[config.mk]
export PLATFORM = ihp-sg13g2
export DESIGN_NAME = display_scan_ctrl
export DESIGN_NICKNAME = d
export VERILOG_FILES = /design/src/rtl/display_scan_ctrl.sv
export SDC_FILE = /design/constraint.sdc
export NUM_CORES = 1
export LEC_CHECK = 0
export BUFFER_PORTS_ARGS = -buffer_cell sg13g2_buf_4
export CELL_PAD_IN_SITES_DETAIL_PLACEMENT = 0
export CELL_PAD_IN_SITES_GLOBAL_PLACEMENT = 1
export CORE_AREA = 18 18 131 134
export CTS_BUF_LIST = sg13g2_buf_8
export DETAILED_ROUTE_END_ITERATION = 10
export DIE_AREA = 0 0 149 152
export PLACE_DENSITY_LB_ADDON = 0.1
export SETUP_SLACK_MARGIN = 0.02
export SLEW_MARGIN = 20
export SYNTH_ARGS = -nofsm -noshare
export SYNTH_HDL_FRONTEND = slang
export SYNTH_SLANG_ARGS = --single-unit
[constraint.sdc]
create_clock -name clk -period 1.32 [get_ports clk]
set_input_delay 0.066 -clock clk [delete_from_list [all_inputs] [get_ports clk]]
set_output_delay 0.066 -clock clk [all_outputs]
set_load 0.1 [all_outputs]
[src/rtl/display_scan_ctrl.sv]
// display_scan_ctrl: multiplexes one shared BCD->7-seg decoder across NUM_DIGITS
// common-anode digits. Each digit slot opens with a blanking gap (all anodes off)
// so the decoder input settles before the matching anode switches on.
module display_scan_ctrl #(
  parameter int NUM_DIGITS   = 4,
  parameter int REFRESH_DIV  = 50000,
  parameter int BLANK_CYCLES = 500,
  parameter int LZ_SUPPRESS  = 1
) (
  input  logic                          clk,
  input  logic                          rst_n,
  input  logic                          enable,
  input  logic [4*NUM_DIGITS-1:0]       digits_in,
  input  logic [NUM_DIGITS-1:0]         blank_mask,
  output logic [3:0]                    dec_bcd,
  output logic [NUM_DIGITS-1:0]         an_n,
  output logic [$clog2(NUM_DIGITS)-1:0] digit_sel,
  output logic                          frame_done
);

  localparam int SEL_W = $clog2(NUM_DIGITS);
  localparam int CNT_W = (REFRESH_DIV > 2) ? $clog2(REFRESH_DIV) : 1;

  localparam logic [CNT_W-1:0] BLANK_LAST = CNT_W'(BLANK_CYCLES - 1);
  localparam logic [CNT_W-1:0] ON_LAST    = CNT_W'(REFRESH_DIV - BLANK_CYCLES - 1);
  localparam logic [SEL_W-1:0] SEL_LAST   = SEL_W'(NUM_DIGITS - 1);

  typedef enum logic [1:0] {IDLE, BLANK, ON} state_t;

  state_t                         state, state_nxt;
  logic [CNT_W-1:0]               cnt, cnt_nxt;
  logic [NUM_DIGITS-1:0][3:0]     shadow;
  logic [NUM_DIGITS-1:0]          shadow_mask;
  logic                           snap;
  logic [SEL_W-1:0]               sel_nxt, sel_inc;
  logic [NUM_DIGITS-1:0]          an_nxt;
  logic [3:0]                     dec_nxt;
  logic                           fd_nxt;
  logic [NUM_DIGITS-1:0]          lit_vec;
  logic [NUM_DIGITS-1:0]          zero_from;

  // Per-digit visibility: a digit is lit unless masked, not a decimal code,
  // or a suppressed leading zero (every digit from it upward is zero).
  for (genvar k = 0; k < NUM_DIGITS; k++) begin : g_dig
    assign zero_from[k] = ~|shadow[NUM_DIGITS-1:k];
    assign lit_vec[k]   = !shadow_mask[k] && (shadow[k] <= 4'd9) &&
                          !((LZ_SUPPRESS != 0) && (k > 0) && zero_from[k]);
  end

  assign sel_inc = digit_sel + SEL_W'(1);

  // Next-state and next-output logic; every register is loaded from here.
  always_comb begin
    state_nxt = state;
    cnt_nxt   = cnt + CNT_W'(1);
    sel_nxt   = digit_sel;
    an_nxt    = an_n;
    dec_nxt   = dec_bcd;
    fd_nxt    = 1'b0;
    snap      = 1'b0;
    if (!enable) begin
      // Going dark always wins, including over a frame-end pulse.
      state_nxt = IDLE;
      cnt_nxt   = '0;
      sel_nxt   = '0;
      an_nxt    = '1;
    end else begin
      case (state)
        IDLE: begin
          state_nxt = BLANK;
          cnt_nxt   = '0;
          sel_nxt   = '0;
          an_nxt    = '1;
          snap      = 1'b1;
          dec_nxt   = digits_in[3:0];
        end
        BLANK: begin
          an_nxt = '1;
          if (cnt == BLANK_LAST) begin
            state_nxt = ON;
            cnt_nxt   = '0;
            an_nxt    = lit_vec[digit_sel] ?
                        ~({{(NUM_DIGITS-1){1'b0}}, 1'b1} << digit_sel) : '1;
          end
        end
        ON: begin
          if (cnt == ON_LAST) begin
            state_nxt = BLANK;
            cnt_nxt   = '0;
            an_nxt    = '1;
            if (digit_sel == SEL_LAST) begin
              // Frame wrap: take a fresh snapshot and feed its digit 0 straight
              // to the decoder so it settles during the gap.
              sel_nxt = '0;
              fd_nxt  = 1'b1;
              snap    = 1'b1;
              dec_nxt = digits_in[3:0];
            end else begin
              sel_nxt = sel_inc;
              dec_nxt = shadow[sel_inc];
            end
          end
        end
        default: begin
          state_nxt = IDLE;
          cnt_nxt   = '0;
          sel_nxt   = '0;
          an_nxt    = '1;
        end
      endcase
    end
  end

  // State, counter, shadow snapshot and registered outputs.
  always_ff @(posedge clk or negedge rst_n) begin
    if (!rst_n) begin
      state       <= IDLE;
      cnt         <= '0;
      shadow      <= '0;
      shadow_mask <= '0;
      digit_sel   <= '0;
      an_n        <= '1;
      dec_bcd     <= 4'd0;
      frame_done  <= 1'b0;
    end else begin
      state      <= state_nxt;
      cnt        <= cnt_nxt;
      digit_sel  <= sel_nxt;
      an_n       <= an_nxt;
      dec_bcd    <= dec_nxt;
      frame_done <= fd_nxt;
      if (snap) begin
        shadow      <= digits_in;
        shadow_mask <= blank_mask;
      end
    end
  end

endmodule

==> run_results.csv, run 1 <==
group,metric,value,unit
place,dp_hpwl,6328,um
timing,hold_violations,0,
run_status,status,"complete, no violations",
logic_synthesis,syn-cell-area,4367,sq um
route,post-route-drc-count,0,
global_routing,grt_remaining_overflow,0,
logic_synthesis,ys.flop_type,"dfrbpq_1",
hold_path,whs_path_depth,2,
timing,hold-worst-slack,0.07952,ns
clock_tree,cts_tree,"built",
global_routing,grt_pass1_vias,2010,
setup_path,cp_max_fo,4,
finish,fin_cells,307,
clock_tree,htree_levels,3,
route,routed_wl,8037,um
timing,slew_headroom,88.67,%
logic_synthesis,synth_most_common_cell,"dfrbpq_1",
logic_synthesis,synth_nets,251,
logic_synthesis,synth_cells,228,
timing,fin_skew,0.002153,ns
setup_path,r2r_setup_slack,0.07,ns
power,power.leakage,492.7,nW
timing,drv_fanout,0,
setup_path,r2r_start,"cnt[7]",
die,die_x,149,um
setup_path,crit_type,"reg -> reg",
power,peakVddDrop,0.006656,V
setup_path,cp.arrival,1.30,ns
die,pin_count,34,
finish,drive_above_1_share,21.17,%
finish,fillCellCount,785,
logic_synthesis,avgSynthCellArea,19.15,sq um
die,die_area,22650,sq um
hold_path,min_to,"shadow[5]",
clock_tree,holdBufCountCts,0,
logic_synthesis,synth_top_area_cell,"dfrbpq_1",
logic_synthesis,synthDistinctLibCells,30,
die,die_y,152,um
route,drtAntennaViolNets,0,
logic_synthesis,ys_warn_count,1,
setup_path,r2r_cells,7,
job,drv_cap,0,
setup_path,setup.worst_path.start_class,"flip-flop",
timing,setup_viol,0,
logic_synthesis,ys_ff_latch,48,
finish,areaGrowthSynthToFinish,21.52,%
clock_tree,clock-sinks,48,
finish,nets,326,
die,nWellTaps,0,
route,drt-wirelength-per-cell,26.18,um
setup_path,worstReg2RegEnd,"cnt[10]",
timing,tns,0,ns
timing,period_needed,1.252,ns
clock_tree,clock_latency,0.18,ns
timing,fmax,0.7990,GHz
power,pwr_density_cell,674.6,nW/um^2
die,core_area,12740,sq um
place,dp.cells,292,
route,drt_first_pass_iters,4,
clock_tree,cts_resized,0,
die,start_util,34.29,%
logic_synthesis,synth_top_area_share,53.85,%
clock_tree,postCtsSetupBuffers,0,
hold_path,worst_hold_startpoint,"digits_in[5]",
setup_path,cp.required,1.37,ns
global_routing,grt_pass1_wl,13000,um
route,dr.first_iter.drc_count,98,
clock_tree,clockBufferDepth,2,
logic_synthesis,synth_commonest_cells,"dfrbpq_1, nor2_1, mux2_1, nand2_1, o21ai_1",
timing,worstMarginPinSlew,0.2841,ns
global_routing,grt_usage,5.183,%
place,postPlaceCellArea,5042,sq um
die,rows,30,
power,totalPowerFinal,3.580,mW
route,vias,1823,
finish,diodes,0,
place,place_congestion,0.4697,
logic_synthesis,ys_top_cells_by_area,"dfrbpq_1, mux2_1, mux2_2",
clock_tree,cts_made_buffers,9,
timing,fin_crit_sh,94.82,%
hold_path,hold_path.class,"in -> reg",
setup_path,endpoint_kind,"flip-flop",
timing,slew_viol_final,0,
timing,grt_setup_unrepaired,"true",
finish,design_area,5307,sq um
clock_tree,cts.reportedPaths.clkPinSlew,0.03,ns
logic_synthesis,yosysSeqAreaShare,53.85,%
place,port_buffers,33,
global_routing,antenna_found_initial,0,
clock_tree,cts-root-buf,"buf_8",
route,drt-vias-per-instance,5.938,
global_routing,grt_max_degree,9,
where the power goes:
part	switching [mW]	total (mW)	internal [mW]
Combinational	0.214	0.437	0.223
Sequential	0.0856	2.25	2.17
Clock	0.377	0.893	0.515
metrics by stage:
stage	setup WS [ns]	utilization [%]
finish	0.06837	41.67
global route	-0.05558	41.67
CTS	0.05344	41.51
detailed placement	0.06323	39.59
global placement	0.06116	39.59
floorplan	0.06851	-
cell usage in the layout (no fill, tap or decap):
| master | count |
|---|---|
| nand2b_1 | 4 |
| nor2b_1 | 3 |
| xnor2_1 | 5 |
| mux2_2 | 9 |
| nor2b_2 | 1 |
| nor4_2 | 1 |
| nor2_1 | 23 |
| and4_2 | 1 |
| buf_4 | 33 |
| a22oi_1 | 5 |
| a21o_1 | 2 |
| or4_1 | 3 |
| a21oi_2 | 2 |
| buf_2 | 5 |
| nor3_1 | 5 |
| buf_1 | 30 |
| or2_1 | 2 |
| and2_1 | 3 |
| nand4_1 | 8 |
| buf_8 | 11 |
| xor2_1 | 9 |
| inv_1 | 17 |
| a21oi_1 | 3 |
| dfrbpq_1 | 46 |
| nand3_1 | 8 |
| dfrbpq_2 | 2 |
| nand2_1 | 18 |
| mux2_1 | 18 |
| and3_1 | 2 |
| o21ai_1 | 18 |
| nand3b_1 | 5 |
| nor4_1 | 5 |
worst max-delay path: stages, from the launching register on:
cell      delay, ns
dfrbpq_1       0.20
buf_1          0.13
nand4_1        0.17
nor3_1         0.23
buf_1          0.15
nand2_1        0.08
xor2_1         0.11
nor2_1         0.06
worst max-delay path by stage:
stage,from,slack (ns),to
after floorplan,cnt[10],0.07,shadow[15]
after global placement,cnt[2],0.06,cnt[15]
after detailed placement,cnt[10],0.06,shadow_mask[0]
after CTS,cnt[10],0.05,shadow_mask[0]
after global routing,cnt[7],-0.06,cnt[10]
final,cnt[7],0.07,cnt[10]
per-layer routing:
layer	track usage (%)	wire length, um	vias up
Metal1	-	-	992
Metal2	13.04	4497	818
Metal3	8.168	3474	13
Metal4	0	65	0
Metal5	0	0	-
layout make-up:
cell class	count	area, sq um	area share [%]
Clock buffer	9	212.3	4.000
Sequential cell	48	2355	44.38
Multi-Input combinational cell	163	1858	35.01
Inverter	11	59.88	1.128
Clock inverter	6	32.66	0.6154
Timing Repair Buffer	70	789.3	14.87
logic make-up (layout without fill, tap and decap cells):
logic type	Yosys count	count (layout)	share of synthesized area (%)
AND/OR/NAND/NOR	92	92	19.44
AO/OA/AOI/OAI	30	30	6.851
XOR/XNOR	14	14	4.653
multiplexers	27	27	11.59
buffers and inverters	17	96	3.615
flip-flops	48	48	53.85
registers in the layout (all words and copies together), names as in the netlist:
| signal | flops |
|---|---|
| an_n | 4 |
| digit_sel | 2 |
| state | 2 |
| dec_bcd | 4 |
| shadow | 15 |
| shadow_mask | 4 |
| cnt | 16 |
| frame_done | 1 |
No activity file was read; power rests on OpenSTA's default activity.
==> run 2: changes to the inputs <==
- ABC_CLOCK_PERIOD_IN_PS: default -> 1320
- CORE_AREA: 18 18 131 134 -> 18 18 120 123
- DIE_AREA: 0 0 149 152 -> 0 0 138 141
==> run 2 against run 1 <==
Cell count increased by 1.3%; cell area increased by 0.44%; sequential cell count unchanged; non-clock buffer count increased by 4; power decreased by 0.43%; maximum frequency increased by 2.8%; sequential power about the same; highest routed layer unchanged; wire length decreased by 4.0%; core utilization increased by 9.7 points; via count increased by 1.2%; clock power decreased by 0.9%; first-iteration DRC count increased by 5.1%.
==> run_results.csv, run 2 (same netlist as run 1, synthesis figures left out) <==
group,metric,value,unit
power,internal_power,2.899,mW
global_routing,grt_remaining_overflow,0,
finish,layout_commonest_cell,"dfrbpq_1",
clock_tree,clock_latency,0.18,ns
place,port_buffers,33,
place,dp_hpwl,6140,um
power,combPwrFrac,12.1,%
die,rows,27,
finish,largest_reg_flops,16,
timing,slew_viol_final,0,
finish,fin_cells,311,
global_routing,grt_max_degree,9,
clock_tree,clockBufferDepth,2,
timing,grt_setup_unrepaired,"false",
die,die_area,19460,sq um
timing,tns,0,ns
finish,drive_above_1_share,21.22,%
global_routing,grt_pass1_wl,12610,um
timing,worstMarginPinSlew,0.2323,ns
setup_path,cp.arrival,1.28,ns
global_routing,grt_pass1_vias,1945,
timing,fin_skew,0.003765,ns
finish,nets,330,
clock_tree,cts_made_buffers,9,
finish,regMostFlops,"cnt",
route,dr.first_iter.drc_count,103,
place,place_congestion,0.4859,
power,pwr_density_cell,668.7,nW/um^2
route,drt_first_pass_iters,4,
route,post-route-drc-count,0,
die,core_area,10390,sq um
clock_tree,holdBufCountCts,0,
timing,fmax,0.8210,GHz
timing,fin_crit_sh,92.27,%
job,drv_cap,0,
finish,diodes,0,
power,seqPwrFrac,63.1,%
route,drtAntennaViolNets,0,
setup_path,r2r_setup_slack,0.10,ns
clock_tree,cts-root-buf,"buf_8",
setup_path,endpoint_kind,"flip-flop",
global_routing,antenna_found_initial,0,
setup_path,cp_max_fo,6,
die,die_y,141,um
route,vias,1844,
route,routed_wl,7714,um
die,die_x,138,um
clock_tree,clock-sinks,48,
timing,setup_viol,0,
die,start_util,42.05,%
timing,slew_headroom,90.73,%
hold_path,hold_path.class,"in -> reg",
finish,final_cell_mix,"dfrbpq_1, buf_4, buf_1",
timing,drv_fanout,0,
timing,hold_violations,0,
power,p_sw,0.6658,mW
power,power.leakage,345.5,nW
power,clockPowerShare,24.8,%
power,swShare,18.68,%
global_routing,grt_usage,5.923,%
timing,period_needed,1.218,ns
setup_path,cp.required,1.38,ns
finish,areaGrowthSynthToFinish,22.06,%
die,nWellTaps,0,
die,pin_count,34,
clock_tree,htree_levels,3,
route,drt-vias-per-instance,5.929,
power,peakVddDrop,0.005589,V
clock_tree,cts.reportedPaths.clkPinSlew,0.03,ns
setup_path,setup.worst_path.start_class,"flip-flop",
setup_path,crit_type,"reg -> reg",
route,drt-wirelength-per-cell,24.80,um
place,dp.cells,292,
clock_tree,cts_tree,"built",
run_status,status,"complete, no violations",
finish,top_regs,"cnt x16, shadow x15",
==> run 2: cell count changes in the layout (fill, tap and decap cells not counted) <==
cell | previous run | this run
buf_1 | 30 | 34
buf_4 | 33 | 36
buf_8 | 11 | 9
buf_2 | 5 | 4
nor3_1 | 5 | 4
nor3_2 | 0 | 1
==> run 2: power by group through the flow <==
stage / clock network (mW) / registers (mW) / logic, mW
5_1_grt: 0.963 / 2.27 / 0.461
2_1_floorplan: 0 / 2.33 / 0.219
3_3_place_gp: 0 / 2.27 / 0.428
6_report: 0.885 / 2.25 / 0.430
4_1_cts: 0.908 / 2.25 / 0.432
3_5_place_dp: 0 / 2.27 / 0.430
==> run 2: layer usage <==
metal   vias up  global-route usage [%]  wire, um
Metal5        -                       0         0
Metal4        0                 0.07349       222
Metal3       34                   7.948      2928
Metal1     1008                       -         -
Metal2      802                   16.98      4564
==> run 2: final timing paths <==
check | start | endpoint | cells after the start
max | cnt[10] | an_n[1] | 8
min | blank_mask[3] | shadow_mask[3] | 2
max reg2reg | cnt[10] | an_n[1] | 8
min reg2reg | an_n[3] | an_n[3] | 2
max in group asynchronous | rst_n | shadow[7] | 3
min in group asynchronous | rst_n | dec_bcd[2] | 1
==> run 2: through the flow <==
step | area (sq um) | setup WS, ns | util [%] | hold WS, ns | total power [mW]
floorplan | 4371 | 0.06851 | - | 0.1630 | 2.552
global placement | 5040 | 0.05644 | 48.53 | 0.2604 | 2.696
detailed placement | 5040 | 0.04226 | 48.53 | 0.2610 | 2.700
CTS | 5293 | 0.02017 | 50.96 | 0.06988 | 3.592
global route | 5331 | 0.02268 | 51.33 | 0.05663 | 3.692
finish | 5331 | 0.1020 | 51.33 | 0.07930 | 3.565
==> run 2: area by class of cell <==
cell class	instances	area, sq um
Fill cell	599	5055
Sequential cell	48	2355
Multi-Input combinational cell	163	1865
Timing Repair Buffer	74	805.6
Clock buffer	9	212.3
Inverter	11	59.88
Clock inverter	6	32.66
==> run 2: critical path, cell delays in order, from the launching register on <==
cell and delay, ns:
dfrbpq_1 0.18, buf_1 0.11, nor3_1 0.13, nand4_1 0.12, or4_1 0.23, buf_2 0.12
buf_1 0.10, nand3_1 0.06, o21ai_1 0.05
==> run 2: timing repair <==
action / in CTS / in global routing
gates resized for setup: 0 / 2
setup buffers: 1 / 3
pin swaps: 0 / 3
setup endpoints to repair: 3 / 29
==> run 3: changes to the inputs <==
- ABC_CLOCK_PERIOD_IN_PS: 1320 -> 1400
- CAP_MARGIN: default -> 20
- CELL_PAD_IN_SITES_DETAIL_PLACEMENT: 0 -> default
- CELL_PAD_IN_SITES_GLOBAL_PLACEMENT: 1 -> default
- CORE_AREA: 18 18 120 123 -> 18 18 117 120
- DIE_AREA: 0 0 138 141 -> 0 0 135 138
- PLACE_DENSITY: default -> 0.66
- PLACE_DENSITY_LB_ADDON: 0.1 -> default
- clock period: 1.32 -> 1.4 ns (I/O delays scaled with it)
==> run 3 against run 2 <==
Cell area shrank 3.3%; maximum frequency decreased by 5.1%; clock skew down 0.0019 ns; wire length is 6.9% lower; core utilization is 2.0 points higher; clock-buffer cell count is the same.
==> run_results.csv, run 3 (same netlist as run 1, synthesis figures left out) <==
group,metric,value,unit
power,peakVddDrop,0.01304,V
global_routing,grt-busiest-layer,"Metal2",
setup_path,cp.arrival,1.34,ns
die,die_x,135,um
die,core_area,9671,sq um
finish,nets,313,
die,start_util,45.16,%
timing,setup_viol,0,
die,pin_count,34,
power,internal_power,2.717,mW
route,drt-wirelength-per-cell,24.95,um
timing,fin_skew,0.001859,ns
global_routing,grt_remaining_overflow,0,
clock_tree,clock_latency,0.17,ns
clock_tree,clockBufferDepth,2,
setup_path,crit_type,"reg -> reg",
clock_tree,cts_made_buffers,9,
die,die_y,138,um
timing,worstMarginPinSlew,0.3031,ns
timing,fin_crit_sh,91.72,%
global_routing,antenna_found_initial,0,
setup_path,setup.worst_path.start_class,"flip-flop",
global_routing,grt_pass1_wl,12060,um
place,dp_hpwl,5618,um
global_routing,grtUsagemetal3,9.785,%
timing,fmax,0.7788,GHz
die,rows,26,
power,power.leakage,315.9,nW
finish,final_cell_mix,"dfrbpq_1, buf_4, nor2_1",
power,swShare,17.78,%
global_routing,grt_max_degree,9,
route,vias,1770,
clock_tree,cts.reportedPaths.clkPinSlew,0.03,ns
finish,diodes,0,
route,drt_first_pass_iters,3,
route,drt-vias-per-instance,6.146,
hold_path,whs_path_depth,2,
finish,fin_util,53.32,%
place,port_buffers,33,
clock_tree,cts-root-buf,"buf_8",
power,seqPwrFrac,64.3,%
global_routing,grt_usage,5.891,%
clock_tree,clock-sinks,48,
hold_path,hold_path.class,"in -> reg",
timing,drv_fanout,0,
route,routed_wl,7185,um
run_status,status,"complete, no violations",
power,p_sw,0.5876,mW
finish,layout_commonest_cell,"dfrbpq_1",
finish,drive_above_1_share,21.18,%
setup_path,cp_max_fo,8,
timing,period_needed,1.284,ns
setup_path,r2r_cells,6,
timing,tns,0,ns
job,drv_cap,0,
power,pwr_density_cell,640.8,nW/um^2
die,die_area,18630,sq um
timing,slew_viol_final,0,
route,dr.first_iter.drc_count,116,
global_routing,grt_pass1_vias,1915,
setup_path,cp.required,1.46,ns
finish,areaGrowthSynthToFinish,18.07,%
route,post-route-drc-count,0,
finish,top_regs,"cnt x16, shadow x15",
route,drtAntennaViolNets,0,
clock_tree,cts_tree,"built",
die,nWellTaps,0,
timing,slew_headroom,87.91,%
power,clockPowerShare,23.6,%
finish,largest_reg_flops,16,
finish,regMostFlops,"cnt",
setup_path,endpoint_kind,"flip-flop",
clock_tree,postCtsSetupBuffers,0,
place,place_congestion,0.4900,
clock_tree,htree_levels,3,
timing,grt_setup_unrepaired,"false",
power,combPwrFrac,12.1,%
global_routing,grtUsagemetal2,14.18,%
timing,hold_violations,0,
global_routing,use_metal4,0,%
==> run 3: changes by cell type in the layout (fill, tap and decap cells not counted), sizes merged <==
| cell | previous run | this run |
|---|---|---|
| buf | 83 | 66 |
| inv | 17 | 11 |
==> run 3: worst max-delay path, stage by stage, from the launching register on <==
cell,delay (ns)
dfrbpq_1,0.21
or4_1,0.23
nor4_2,0.15
nor2b_2,0.17
a21oi_2,0.13
buf_4,0.14
mux2_2,0.15
==> run 3: per-stage QoR <==
step / hold slack (ns) / cell area, sq um / power (mW) / cells / worst slack [ns]
6_report: 0.08579 / 5157 / 3.305 / 288 / 0.1160
5_1_grt: 0.06026 / 5157 / 3.433 / 288 / 0.02416
4_1_cts: 0.07047 / 5142 / 3.329 / 288 / 0.04900
3_5_place_dp: 0.2647 / 4930 / 2.540 / 279 / 0.05561
3_3_place_gp: 0.2654 / 4930 / 2.535 / 279 / 0.06526
2_1_floorplan: 0.1670 / 4367 / 2.406 / 228 / 0.05222
==> run 3: area by class of cell <==
| class | instances | area, sq um |
|---|---|---|
| Fill cell | 525 | 4514 |
| Sequential cell | 48 | 2351 |
| Multi-Input combinational cell | 163 | 1862 |
| Timing Repair Buffer | 57 | 671.3 |
| Clock buffer | 9 | 212.3 |
| Inverter | 11 | 59.88 |
==> run 3: repair_timing <==
item                       4_1_cts  5_1_grt
resized for setup                0        3
hold endpoints to repair         0        0
hold buffers                     0        0
setup endpoints to repair        0       26
==> run 3: power groups by stage <==
stage	clock, mW	sequential [mW]	combinational, mW
floorplan	0	2.20	0.207
CTS	0.804	2.13	0.398
detailed placement	0	2.14	0.398
global placement	0	2.14	0.393
global route	0.859	2.14	0.431
finish	0.781	2.13	0.398
==> run 3: routing by layer <==
metal / wire length [um] / vias to the layer above
Metal3: 3436 / 12
Metal1: - / 961
Metal2: 3675 / 797
Metal4: 73 / 0
Metal5: 0 / -
==> run 3: worst paths after layout <==
kind | start | to | slack, ns
hold / removal | digits_in[5] | shadow[5] | 0.09
min in group asynchronous | rst_n | dec_bcd[2] | 0.11
setup / recovery | cnt[11] | shadow[8] | 0.12
hold reg to reg | an_n[1] | an_n[1] | 0.29
max in group asynchronous | rst_n | shadow_mask[2] | 0.86
setup reg to reg | cnt[11] | shadow[8] | 0.12
